$ cat src/rtl/mme_apb_launcher.sv
// APB master that programs one MME job (MAT_CFG, A/B/C addresses, CMD) and polls MME_STATUS.
// Optional read-back of each configuration write: define MME_APB_LAUNCHER_VERIFY_EN.
module mme_apb_launcher #(
    parameter logic [31:0] BASE_ADDR = 32'h0,
    parameter int unsigned POLL_GAP  = 32'd100,
    parameter int unsigned MAX_POLLS = 32'd1024
) (
    input  logic        clk,
    input  logic        rst_n,
    input  logic        req_valid,
    output logic        req_ready,
    input  logic [31:0] req_width,
    input  logic [31:0] req_a_addr,
    input  logic [31:0] req_b_addr,
    input  logic [31:0] req_c_addr,
    output logic [31:0] paddr,
    output logic        psel,
    output logic        penable,
    output logic        pwrite,
    output logic [31:0] pwdata,
    input  logic [31:0] prdata,
    input  logic        pready,
    input  logic        pslverr,
    output logic        busy,
    output logic        done,
    output logic        err
);

    typedef enum logic [2:0] {
        IDLE   = 3'd0,
        SETUP  = 3'd1,
        ACCESS = 3'd2,
        GAP    = 3'd3,
        DONE   = 3'd4
    } state_t;

    localparam logic [2:0] OP_WIDTH  = 3'd0;
    localparam logic [2:0] OP_A      = 3'd1;
    localparam logic [2:0] OP_B      = 3'd2;
    localparam logic [2:0] OP_C      = 3'd3;
    localparam logic [2:0] OP_CMD    = 3'd4;
    localparam logic [2:0] OP_STATUS = 3'd5;

    function automatic logic [31:0] op_offset(input logic [2:0] op);
        case (op)
            OP_WIDTH: op_offset = 32'h0000_0100;
            OP_A:     op_offset = 32'h0000_0200;
            OP_B:     op_offset = 32'h0000_0204;
            OP_C:     op_offset = 32'h0000_0208;
            OP_CMD:   op_offset = 32'h0000_020C;
            default:  op_offset = 32'h0000_0210;
        endcase
    endfunction

    function automatic logic [31:0] op_wdata(input logic [2:0] op, input logic [31:0] w,
                                             input logic [31:0] a, input logic [31:0] b,
                                             input logic [31:0] c);
        case (op)
            OP_WIDTH: op_wdata = w;
            OP_A:     op_wdata = a;
            OP_B:     op_wdata = b;
            OP_C:     op_wdata = c;
            OP_CMD:   op_wdata = 32'h0000_0001;
            default:  op_wdata = 32'h0000_0000;
        endcase
    endfunction

    state_t      state_r, next_state_s;
    logic [2:0]  op_r, next_op_s;
    logic        rb_r, next_rb_s;
    logic        next_err_s;
    logic        next_write_s;
    logic        accept_s;
    logic [31:0] poll_cnt_r, next_poll_cnt_s;
    logic [31:0] gap_cnt_r, next_gap_cnt_s;
    logic [31:0] width_r, a_addr_r, b_addr_r, c_addr_r;
    logic [31:0] src_width_s, src_a_s, src_b_s, src_c_s;

    // req_ready is low on the first cycle out of reset, so it gates acceptance rather than state
    assign accept_s     = req_ready && req_valid;
    assign src_width_s  = accept_s ? req_width  : width_r;
    assign src_a_s      = accept_s ? req_a_addr : a_addr_r;
    assign src_b_s      = accept_s ? req_b_addr : b_addr_r;
    assign src_c_s      = accept_s ? req_c_addr : c_addr_r;
    assign next_write_s = (next_op_s != OP_STATUS) && !next_rb_s;

    // Next-state and sequencing decisions
    always_comb begin
        next_state_s    = state_r;
        next_op_s       = op_r;
        next_rb_s       = rb_r;
        next_err_s      = 1'b0;
        next_poll_cnt_s = poll_cnt_r;
        next_gap_cnt_s  = gap_cnt_r;
        case (state_r)
            IDLE: begin
                if (accept_s) begin
                    next_state_s    = SETUP;
                    next_op_s       = OP_WIDTH;
                    next_rb_s       = 1'b0;
                    next_poll_cnt_s = 32'd0;
                    next_gap_cnt_s  = 32'd0;
                end else begin
                    next_state_s = IDLE;
                end
            end
            SETUP: begin
                next_state_s = ACCESS;
            end
            ACCESS: begin
                if (!pready) begin
                    next_state_s = ACCESS;
                end else if (pslverr) begin
                    next_state_s = DONE;
                    next_err_s   = 1'b1;
                end else if (op_r == OP_STATUS) begin
                    next_poll_cnt_s = (poll_cnt_r < MAX_POLLS) ? poll_cnt_r + 32'd1 : poll_cnt_r;
                    if (prdata == 32'h0000_0001) begin
                        next_state_s = DONE;
                    end else if (next_poll_cnt_s >= MAX_POLLS) begin
                        next_state_s = DONE;
                        next_err_s   = 1'b1;
                    end else if (POLL_GAP == 32'd0) begin
                        next_state_s = SETUP;
                    end else begin
                        next_state_s   = GAP;
                        next_gap_cnt_s = 32'd0;
                    end
`ifdef MME_APB_LAUNCHER_VERIFY_EN
                end else if (rb_r) begin
                    if (prdata != op_wdata(op_r, width_r, a_addr_r, b_addr_r, c_addr_r)) begin
                        next_state_s = DONE;
                        next_err_s   = 1'b1;
                    end else begin
                        next_rb_s    = 1'b0;
                        next_op_s    = op_r + 3'd1;
                        next_state_s = SETUP;
                    end
                end else if (op_r != OP_CMD) begin
                    next_rb_s    = 1'b1;
                    next_state_s = SETUP;
`endif
                end else begin
                    next_op_s    = op_r + 3'd1;
                    next_state_s = SETUP;
                end
            end
            GAP: begin
                if (gap_cnt_r + 32'd1 >= POLL_GAP) begin
                    next_state_s = SETUP;
                end else begin
                    next_gap_cnt_s = gap_cnt_r + 32'd1;
                    next_state_s   = GAP;
                end
            end
            DONE: begin
                next_state_s = IDLE;
            end
            default: begin
                next_state_s = IDLE;
            end
        endcase
    end

    // State, job context and registered APB/status outputs
    always_ff @(posedge clk or negedge rst_n) begin
        if (!rst_n) begin
            state_r    <= IDLE;
            op_r       <= OP_WIDTH;
            rb_r       <= 1'b0;
            poll_cnt_r <= 32'd0;
            gap_cnt_r  <= 32'd0;
            width_r    <= 32'd0;
            a_addr_r   <= 32'd0;
            b_addr_r   <= 32'd0;
            c_addr_r   <= 32'd0;
            req_ready  <= 1'b0;
            busy       <= 1'b0;
            done       <= 1'b0;
            err        <= 1'b0;
            psel       <= 1'b0;
            penable    <= 1'b0;
            pwrite     <= 1'b0;
            paddr      <= 32'd0;
            pwdata     <= 32'd0;
        end else begin
            state_r    <= next_state_s;
            op_r       <= next_op_s;
            rb_r       <= next_rb_s;
            poll_cnt_r <= next_poll_cnt_s;
            gap_cnt_r  <= next_gap_cnt_s;
            if (accept_s) begin
                width_r  <= req_width;
                a_addr_r <= req_a_addr;
                b_addr_r <= req_b_addr;
                c_addr_r <= req_c_addr;
            end
            req_ready <= (next_state_s == IDLE);
            busy      <= (next_state_s != IDLE);
            done      <= (next_state_s == DONE);
            err       <= (next_state_s == DONE) ? next_err_s : 1'b0;
            psel      <= (next_state_s == SETUP) || (next_state_s == ACCESS);
            penable   <= (next_state_s == ACCESS);
            if (next_state_s == SETUP) begin
                paddr  <= BASE_ADDR + op_offset(next_op_s);
                pwrite <= next_write_s;
                pwdata <= next_write_s ? op_wdata(next_op_s, src_width_s, src_a_s, src_b_s, src_c_s)
                                       : 32'd0;
            end
        end
    end

endmodule

$ cat config.mk
export PLATFORM = ihp-sg13g2
export DESIGN_NAME = mme_apb_launcher
export DESIGN_NICKNAME = d
export VERILOG_FILES = /design/src/rtl/mme_apb_launcher.sv
export SDC_FILE = /design/constraint.sdc
export NUM_CORES = 1
export LEC_CHECK = 0
export BUFFER_PORTS_ARGS = -buffer_cell sg13g2_buf_4
export CORE_UTILIZATION = 50
export CTS_BUF_LIST = sg13g2_buf_2 sg13g2_buf_4 sg13g2_buf_8
export DETAILED_ROUTE_END_ITERATION = 7
export GPL_TIMING_DRIVEN = 0
export PLACE_DENSITY = 0.81
export RECOVER_POWER = 25
export REMOVE_ABC_BUFFERS = 1
export SLEW_MARGIN = 10
export SYNTH_ARGS = -nofsm -noshare
export SYNTH_HDL_FRONTEND = slang
export SYNTH_SLANG_ARGS = --single-unit
$ cat constraint.sdc
create_clock -name clk -period 3 [get_ports clk]
set_clock_uncertainty 0.15 [all_clocks]
set_input_delay 0.6 -clock clk [delete_from_list [all_inputs] [get_ports clk]]
set_output_delay 0.6 -clock clk [all_outputs]
set_load 0.1 [all_outputs]
==> results of run 1 <==
[worst paths after layout]
| check | end | cells after the start | slack, ps |
|---|---|---|---|
| setup / recovery | pwdata[27]$_DFFE_PN0P_ | 13 | 180 |
| hold reg to reg | poll_cnt_r[30]$_DFFE_PN0P_ | 1 | 120 |
| max in group asynchronous | width_r[10]$_DFF_PN0_ | 5 | 1210 |
| setup reg to reg | pwdata[25]$_DFFE_PN0P_ | 10 | 180 |
| hold / removal | poll_cnt_r[30]$_DFFE_PN0P_ | 1 | 120 |
| min in group asynchronous | gap_cnt_r[16]$_DFFE_PN0P_ | 2 | 670 |
[kinds of logic (layout without fill, tap and decap cells)]
kind of cell | Yosys count | after routing
other cells | 1 | 27
xor+xnor | 12 | 12
simple gates | 211 | 211
mux | 200 | 200
compound gates | 32 | 32
buf+inv | 97 | 365
flops | 242 | 242
[placed cells by master, fill, tap and decap left out, types with 18 or more instances in the layout]
| cell type | instances |
|---|---|
| buf_1 | 94 |
| mux4_1 | 31 |
| nor2b_1 | 59 |
| nor2_1 | 32 |
| and2_1 | 30 |
| mux2_1 | 169 |
| dfrbpq_1 | 242 |
| tielo | 27 |
| buf_4 | 207 |
| inv_1 | 18 |
| buf_8 | 41 |
[worst max-delay path: stages]
cell and delay [ps]:
buf_4 60, nand3b_1 120, or2_1 110, buf_1 120
buf_1 150, nand3_1 190, inv_1 80, buf_1 240
buf_1 350, buf_2 320, mux4_1 290, nor2b_1 80
mux2_1 120
[synth_stat cells]
master and count:
nand4_1 12, tielo 1, mux4_1 31, a22oi_1 2
or2_1 3, and4_1 8, a21o_1 3, dfrbpq_1 242
nor4_2 6, and3_2 3, xor2_1 6, nor2b_1 59
nand3b_1 4, nand2_1 15, xnor2_1 6, a221oi_1 2
buf_8 3, nand2b_1 3, buf_2 10, o21ai_1 14
a21oi_1 11, nor4_1 15, buf_1 57, inv_1 18
mux2_1 169, and2_1 30, nand3_1 9, buf_16 2
or3_1 2, buf_4 7, nor3_2 2, or4_1 4
nor2_1 32, nor3_1 4
[power by group]
part           switching, W  total [W]  internal, W
combinational       0.00230    0.00439      0.00209
clock              0.000816    0.00183      0.00102
sequential         0.000299    0.00632      0.00602
total               0.00341     0.0125      0.00913
[metal layers]
layer   vias to the layer above  GRT usage [%]  share of wire (%)
Metal1                     3582              -                  -
Metal2                     3226           22.3                 51
Metal3                       85           15.7                 47
Metal4                        2          0.193                1.8
Metal5                        -              0              0.021
[state kept, by name (all words and copies together) (netlist names), 3 cells and up]
signal      count
b_addr_r       32
pwdata         32
op_r            3
gap_cnt_r      32
c_addr_r       32
paddr           5
poll_cnt_r     32
a_addr_r       32
width_r        32
[layout make-up]
cell class                      instances  area, µm²
Clock inverter                          1       18.1
Clock buffer                           41        967
Sequential cell                       242      11900
Multi-Input combinational cell        455       6800
Fill cell                            1743      14400
Inverter                               18       98.0
Tie cell                               27        196
Timing Repair Buffer                  305       3720
[metrics by stage]
stage,setup TNS (ps),std cells,instance area (µm²)
3_3_place_gp,-413930,950,22000
4_1_cts,0,1089,23700
2_1_floorplan,-190100,742,19000
6_report,0,1089,23700
3_5_place_dp,-5370,1047,22700
5_1_grt,0,1089,23700
[repair_timing]
| action | in CTS | in global routing |
|---|---|---|
| setup endpoints to repair | 7 | 16 |
| pin swaps | 0 | 0 |
| gates resized for setup | 1 | 3 |
==> results.md, run 1 <==
* Largest family of logic cells by synthesized area: multiplexers
* Max clock buf depth at 3
* Final WS setup at 176 ps
* Max-fanout violation count at 0
* Largest net degree at the start of global routing at 9
* Die height at 233 µm
* Maximum clock rate at 0.354 GHz
* DR pass1 iterations at 6
* Total of warnings raised by yosys at 1
* Initial Util at 51.4%
* Compound-Gate Fraction of Synth Area at 1.62%
* Routability cong. at 0.559
* Peak VDD IR at 12.4 mV
* P_leak at 1090 nW
* Die area at 54100 µm²
* IO buf count at 208
* Final hold viol count at 0
* TritonCTS Buffers at 40
* Flops & latches, synth at 242
* DRC viols at 0
* Tap cell count at 0
* IO Count at 236
* Crit Path Class: input port to flip-flop
* Crit-path max FO at 8
* Final WL at 38300 µm
* Unique cell type count in the Yosys netlist at 34
* Slew Viols, Final at 0
* Slew headroom at 86.2%
* Initial antenna violation count at 0
* GRT Total Usage at 9.38%
* Hold_ws at 122 ps
* Routed Metal2 length at 19600 µm
* Vias at 6895
* PwrDens at 530 nW/µm²
* CP startpoint: req_valid
* Hold buffers post-CTS at 0
* ANT nets after route at 0
* Pre-CTS WS at -316 ps
* Number of DRC markers in iteration 0 at 245
* Post-layout min period at 2820 ps
* Number of cell rows at 51
* Post-synthesis simple-gate area fraction at 10.6%
* Layout net count at 1254
* Drt via density at 6.33
* Crit path launch type: input port
* Hpwl dp at 29800 µm
* Drt wl/cell at 35.1 µm
* H-tree depth at 3
* Crit. End Element: flip-flop
* Synth area leaders: dfrbpq_1 61%, mux2_1 16%, mux4_1 6.0%
* Worst min path class: flip-flop to flip-flop
* Critical R2R Launch: gap_cnt_r[2]$_DFFE_PN0P_
* Root buf cell: buf_8
* Placeable Area at 38000 µm²
* Clock Latency Late Sink at 280 ps
* Ratio of cells with drive above 1 in the final layout at 24.2%
* RSZ-0062 raised after global routing: no
* Post-synthesis mux area share at 21.7%
* Ant diodes at 0
* Vias in the first global route at 7752
* Final setup violation count at 0
* Die X at 233 µm
* Worst-margin pin slew at 347 ps
* Mapped Area at 19500 µm²
* First-pass GRT wire length at 58600 µm
* Status: finished clean
* Layout Utilization at 62.2%
* Cell taking the most area after synthesis: dfrbpq_1
* Synth top area share at 60.7%
* Setup bufs post-CTS at 0
* Clk sinks at 242
* Syn Inst Count at 795
* Worst path arrival time at 2830 ps
* Hold Startpoint: poll_cnt_r[30]$_DFFE_PN0P_
* Metal4 wire len at 688 µm
* Layout area overhead at 21.1%
* GRT Residual Overflow at 0
* Syn avg cell area at 24.6 µm²
* Max-capacitance violation count at 0
* Tcrit/Tclk final at 94.1%
* Worst endpoint required time at 3010 ps
* Routed wl Metal3 at 18000 µm
* Total Power at 0.0125 W
* Clk slew on worst S/H paths at 30 ps
* XOR/XNOR share of the synthesized area at 0.892%
* Post-synthesis sequential area ratio at 60.7%
* CTS tree: built
No activity file was read; power rests on OpenSTA's default activity.
==> run 2: changes to the inputs <==
Settings changed: CORE_ASPECT_RATIO from default to 0.9.
==> run 2 against run 1 <==
Compared with the run above:
- worst hold slack better by 1.3 ps
- maximum frequency is 1.9% lower
- die area hardly changed
- sequential power hardly changed
- sequential share of layout area is 0.24 points higher
- largest power group unchanged
- flip-flop and latch count stayed put
- non-clock buffer count is 6 higher
- combinational power is 2% lower
- first-iteration DRC count is 1.6% lower
==> results.md, run 2 (synthesis gave the netlist of run 1 again) <==
* Slew headroom at 81.7% (was 86.2%)
* Worst min path class: flip-flop to flip-flop (unchanged)
* Number of cell rows at 49 (was 51)
* Clk slew on worst S/H paths at 30 ps (about the same)
* Number of DRC markers in iteration 0 at 241 (was 245)
* Fin cells at 1095 (was 1089)
* Layout net count at 1260 (was 1254)
* Crit path launch type: input port (unchanged)
* Max-capacitance violation count at 0 (unchanged)
* GRT Residual Overflow at 0 (unchanged)
* R2R depth at 12 (was 10)
* Most frequent cells in the layout: 242 x dfrbpq_1, 185 x buf_4, 169 x mux2_1, 123 x buf_1, 59 x nor2b_1 (was 242 x dfrbpq_1, 207 x buf_4, 169 x mux2_1, 94 x buf_1, 59 x nor2b_1)
* Slew Viols, Final at 0 (unchanged)
* Layout area overhead at 20.6% (was 21.1%)
* Ratio of cells with drive above 1 in the final layout at 21.7% (was 24.2%)
* Ant diodes at 0 (unchanged)
* Initial antenna violation count at 0 (unchanged)
* P_leak at 1130 nW (was 1090 nW)
* IO buf count at 208 (unchanged)
* Initial Util at 50.7% (was 51.4%)
* PwrDens at 527 nW/µm² (was 530 nW/µm²)
* Maximum clock rate at 0.347 GHz (was 0.354 GHz)
* Hpwl dp at 29300 µm (was 29800 µm)
* Flop2flop setup slack at 190 ps (was 180 ps)
* CTS tree: built (unchanged)
* Crit-path most repeated cell: buf_1 (unchanged)
* Die X at 243 µm (was 233 µm)
* TritonCTS Buffers at 40 (unchanged)
* Final setup violation count at 0 (unchanged)
* Die area at 54100 µm² (about the same)
* Max-fanout violation count at 0 (unchanged)
* Setup bufs post-CTS at 0 (unchanged)
* Vias at 6843 (was 6895)
* Crit-path max FO at 8 (unchanged)
* DRC viols at 0 (unchanged)
* Placed insts at 1053 (was 1047)
* RR Endpoint: pwdata[15]$_DFFE_PN0P_ (was pwdata[25]$_DFFE_PN0P_)
* First-pass GRT wire length at 55700 µm (was 58600 µm)
* Status: finished clean (unchanged)
* Final WL at 37100 µm (was 38300 µm)
* Total Power at 0.0124 W (was 0.0125 W)
* Worst path arrival time at 2880 ps (was 2830 ps)
* Drt wl/cell at 33.9 µm (was 35.1 µm)
* FILL cells at 1779 (was 1743)
* Placeable Area at 38500 µm² (was 38000 µm²)
* Setup crit end: pwdata[15]$_DFFE_PN0P_ (was pwdata[27]$_DFFE_PN0P_)
* Crit-path cells: buf_4 -> nand3b_1 -> or2_1 -> buf_1 -> buf_1 -> nand3_1 -> inv_1 -> buf_1 -> buf_1 -> buf_2 -> mux4_1 -> nor2b_1 -> mux2_1 (unchanged)
* CP max stage cell: buf_1 (unchanged)
* Tap cell count at 0 (unchanged)
* Vias in the first global route at 7543 (was 7752)
* Root buf cell: buf_8 (unchanged)
* CP startpoint: req_valid (unchanged)
* IO Count at 236 (unchanged)
* Largest net degree at the start of global routing at 9 (unchanged)
* CP peak stage delay at 360 ps (was 350 ps)
* Crit Path Class: input port to flip-flop (unchanged)
* Max clock buf depth at 3 (unchanged)
* Routability cong. at 0.562 (was 0.559)
* Critical R2R Launch: done$_DFF_PN0_ (was gap_cnt_r[2]$_DFFE_PN0P_)
* Peak VDD IR at 8.31 mV (was 12.4 mV)
* Clk sinks at 242 (unchanged)
* Clock Latency Late Sink at 270 ps (was 280 ps)
* Worst endpoint required time at 3000 ps (was 3010 ps)
* Final hold viol count at 0 (unchanged)
* Tcrit/Tclk final at 96.0% (was 94.1%)
* Die height at 223 µm (was 233 µm)
* Worst-margin pin slew at 460 ps (was 347 ps)
* RSZ-0062 raised after global routing: no (unchanged)
* Crit. End Element: flip-flop (unchanged)
* Post-layout min period at 2880 ps (was 2820 ps)
* Drt via density at 6.25 (was 6.33)
* ANT nets after route at 0 (unchanged)
* GRT Total Usage at 8.99% (was 9.38%)
* Most common cell after layout, fill and taps aside: dfrbpq_1 (unchanged)
* DR pass1 iterations at 4 (was 6)
* H-tree depth at 3 (unchanged)
## run 2: cell types whose count changed in the layout (fill, tap and decap cells not counted)
cell,before,now
buf_1,94,123
buf_2,4,1
buf_4,207,185
dlygate4sd2_1,0,2
nor3_1,4,5
nor3_2,2,1
## run 2: layout make-up
| type | instances | area [µm²] | share of cell area [%] |
|---|---|---|---|
| multi-input combinational | 455 | 6800 | 28.9 |
| clock inverter | 1 | 18.1 | 0.0771 |
| inverter | 18 | 98.0 | 0.416 |
| tie | 27 | 196 | 0.832 |
| clock buffer | 41 | 967 | 4.11 |
| sequential | 242 | 11900 | 50.3 |
| timing repair buffer | 311 | 3620 | 15.4 |
## run 2: worst min path at each step
| stage | cells past startpoint | slack, ps | from | to |
|---|---|---|---|---|
| after floorplan | 1 | 100 | poll_cnt_r[21]$_DFFE_PN0P_ | poll_cnt_r[21]$_DFFE_PN0P_ |
| after global placement | 1 | 110 | poll_cnt_r[21]$_DFFE_PN0P_ | poll_cnt_r[21]$_DFFE_PN0P_ |
| after detailed placement | 1 | 110 | poll_cnt_r[18]$_DFFE_PN0P_ | poll_cnt_r[18]$_DFFE_PN0P_ |
| after CTS | 1 | 120 | poll_cnt_r[18]$_DFFE_PN0P_ | poll_cnt_r[18]$_DFFE_PN0P_ |
| after global routing | 1 | 130 | poll_cnt_r[21]$_DFFE_PN0P_ | poll_cnt_r[21]$_DFFE_PN0P_ |
| final | 1 | 120 | poll_cnt_r[18]$_DFFE_PN0P_ | poll_cnt_r[18]$_DFFE_PN0P_ |
## run 2: report_power, final
group	total [W]	switching [W]	internal (W)
sequential	0.00631	0.000283	0.00602
combinational	0.00431	0.00230	0.00201
clock	0.00180	0.000787	0.00101
total	0.0124	0.00336	0.00905
## run 2: what timing repair did
item,in CTS,in global routing
hold buffers,0,0
hold endpoints to repair,0,0
endpoints found under the setup margin,7,0
gates resized for setup,1,0
## run 2: metal layers
metal	track usage, %	vias up	routed length [µm]
Metal5	0	-	0
Metal1	-	3593	-
Metal3	15.1	70	17500
Metal2	21.4	3180	19100
Metal4	0.106	0	411
## run 2: worst max-delay path, delay by kind of cell
family / cells / cell delay, ps
and+or+nand+nor: 4 / 530
muxes: 2 / 400
buffers and inverters: 7 / 1340
## run 2: metrics by stage
stage / cell area, µm² / utilization [%] / setup TNS [ps] / hold slack (ps) / setup WS, ps
after floorplan: 19000 / - / -190100 / 102 / -1490
after CTS: 23700 / 61.6 / 0 / 123 / 151
after global routing: 23500 / 61.2 / 0 / 130 / 1.81
final: 23500 / 61.2 / 0 / 123 / 120
after global placement: 22000 / 57.1 / -416510 / 112 / -2900
after detailed placement: 22700 / 59.0 / -2350 / 113 / -308
==> run 3: changes to the inputs <==
Settings changed: BUFFER_PORTS_ARGS -buffer_cell sg13g2_buf_4 to default, DONT_BUFFER_PORTS from default to 1, PLACE_DENSITY 0.81 to 0.67.
==> run 3 against run 2 <==
Compared with the run above:
- non-clock buffer count down 252
- die area unchanged
- combinational power down 31%
- via count down 12%
- worst setup slack better by 110 ps
- worst hold slack worse by 0.55 ps
- total power down 2.8%
- core utilization down 8.2 points
==> results.md, run 3 (synthesis gave the netlist of run 1 again) <==
* Worst endpoint required time at 3000 ps (about the same)
* Most common cell after layout, fill and taps aside: dfrbpq_1 (unchanged)
* Tcrit/Tclk final at 92.4% (was 96.0%)
* Clock Latency Late Sink at 270 ps (about the same)
* Final WL at 34900 µm (was 37100 µm)
* Final WS setup at 227 ps (was 120 ps)
* DRC viols at 0 (unchanged)
* TritonCTS Buffers at 40 (unchanged)
* Setup TNS at 0 ps (unchanged)
* Crit-path max FO at 8 (unchanged)
* Post-layout min period at 2770 ps (was 2880 ps)
* Layout area overhead at 4.30% (was 20.6%)
* Max-fanout violation count at 0 (unchanged)
* Hpwl dp at 26000 µm (was 29300 µm)
* Final hold viol count at 0 (unchanged)
* Crit Path Class: flip-flop to flip-flop (was input port to flip-flop)
* Number of cell rows at 49 (unchanged)
* Slew headroom at 80.6% (was 81.7%)
* ANT nets after route at 0 (unchanged)
* Worst min path class: flip-flop to flip-flop (unchanged)
* RSZ-0062 raised after global routing: no (unchanged)
* Worst-margin pin slew at 485 ps (was 460 ps)
* GRT Total Usage at 8.35% (was 8.99%)
* Ratio of cells with drive above 1 in the final layout at 6.64% (was 21.7%)
* Drt wl/cell at 41.4 µm (was 33.9 µm)
* IO Count at 236 (unchanged)
* Largest net degree at the start of global routing at 243 (was 9)
* Max clock buf depth at 3 (unchanged)
* Die height at 223 µm (unchanged)
* FILL cells at 1925 (was 1779)
* CTS tree: built (unchanged)
* Hold buffers post-CTS at 0 (unchanged)
* Clk slew on worst S/H paths at 30 ps (about the same)
* Routability cong. at 0.567 (was 0.562)
* Number of DRC markers in iteration 0 at 287 (was 241)
* Setup bufs post-CTS at 0 (unchanged)
* Worst path arrival time at 2770 ps (was 2880 ps)
* Initial Util at 50.7% (unchanged)
* Die area at 54100 µm² (unchanged)
* Final setup violation count at 0 (unchanged)
* Vias in the first global route at 6637 (was 7543)
* Tap cell count at 0 (unchanged)
* Root buf cell: buf_8 (unchanged)
* Pre-CTS WS at -69.5 ps (was -308 ps)
* DR pass1 iterations at 4 (unchanged)
* Ant diodes at 0 (unchanged)
* Layout Utilization at 52.9% (was 61.2%)
* Status: finished clean (unchanged)
* Layout net count at 1008 (was 1260)
* Peak VDD IR at 4.88 mV (was 8.31 mV)
* Vias at 6020 (was 6843)
* Drt via density at 7.14 (was 6.25)
* Slew Viols, Final at 0 (unchanged)
* Max-capacitance violation count at 0 (unchanged)
* Maximum clock rate at 0.361 GHz (was 0.347 GHz)
* Initial antenna violation count at 0 (unchanged)
* Crit. End Element: flip-flop (unchanged)
* Crit path launch type: flip-flop (was input port)
* H-tree depth at 3 (unchanged)
* PwrDens at 592 nW/µm² (was 527 nW/µm²)
* P_leak at 1280 nW (was 1130 nW)
* Die X at 243 µm (unchanged)
* Total Power at 0.0121 W (was 0.0124 W)
* First-pass GRT wire length at 51500 µm (was 55700 µm)
* IO buf count at 0 (was 208)
* Placeable Area at 38500 µm² (unchanged)
* Most frequent cells in the layout: 241 x dfrbpq_1, 169 x mux2_1, 59 x nor2b_1, 57 x buf_1, 41 x buf_8 (was 242 x dfrbpq_1, 185 x buf_4, 169 x mux2_1, 123 x buf_1, 59 x nor2b_1)
* Clk sinks at 242 (unchanged)
* GRT Residual Overflow at 0 (unchanged)
-- run 3: cell types whose count changed in the layout (fill, tap and decap cells not counted) --
cell / before / now
dfrbpq_2: 0 / 1
buf_4: 185 / 0
nor3_2: 1 / 2
dlygate4sd2_1: 2 / 0
dfrbpq_1: 242 / 241
buf_1: 123 / 57
nor3_1: 5 / 4
buf_2: 1 / 2
-- run 3: path summary, 6_finish.rpt --
| kind | startpoint | end | slack, ps | depth (start not counted) |
|---|---|---|---|---|
| setup / recovery | req_ready$_DFF_PN0_ | pwdata[15]$_DFFE_PN0P_ | 230 | 10 |
| hold / removal | poll_cnt_r[21]$_DFFE_PN0P_ | poll_cnt_r[21]$_DFFE_PN0P_ | 120 | 1 |
| setup reg to reg | req_ready$_DFF_PN0_ | pwdata[15]$_DFFE_PN0P_ | 230 | 10 |
| hold reg to reg | poll_cnt_r[21]$_DFFE_PN0P_ | poll_cnt_r[21]$_DFFE_PN0P_ | 120 | 1 |
| max in group asynchronous | rst_n | width_r[15]$_DFF_PN0_ | 2200 | 0 |
| min in group asynchronous | rst_n | b_addr_r[1]$_DFF_PN0_ | 290 | 0 |
-- run 3: through the flow --
step | area, µm² | std cells | hold WS, ps
global placement | 19000 | 742 | 112
floorplan | 19000 | 742 | 102
global route | 20400 | 843 | 140
detailed placement | 19400 | 801 | 118
CTS | 20400 | 843 | 128
finish | 20400 | 843 | 123
-- run 3: power breakdown --
part	switching, W	internal (W)
clock network	0.000794	0.00101
logic	0.00123	0.00173
registers	0.00127	0.00603
-- run 3: critical path, cell delays in order (launching register included) --
cell and delay [ps]:
dfrbpq_1 420, nand3b_1 270, or2_1 150, buf_1 170
nand3_1 200, inv_1 150, buf_1 300, buf_1 320
mux4_1 310, nor2b_1 90, mux2_1 110
-- run 3: final cells by class --
cell class	count	area [µm²]	share of cell area, %
sequential	242	11900	58.2
inverter	18	98.0	0.481
multi-input combinational	455	6800	33.4
clock inverter	1	18.1	0.0891
timing repair buffer	59	432	2.12
tie	27	196	0.962
clock buffer	41	967	4.75
-- run 3: metal layers --
layer   track usage, %  vias up  wire (µm)
Metal1               -     3067          -
Metal5               0        -          0
Metal3            13.3       58      15700
Metal4               0        0        240
Metal2            20.8     2895      19000
-- run 3: timing repair --
item,4_1_cts,5_1_grt
gates resized for setup,2,1
pin swaps,0,1
setup endpoints to repair,16,10
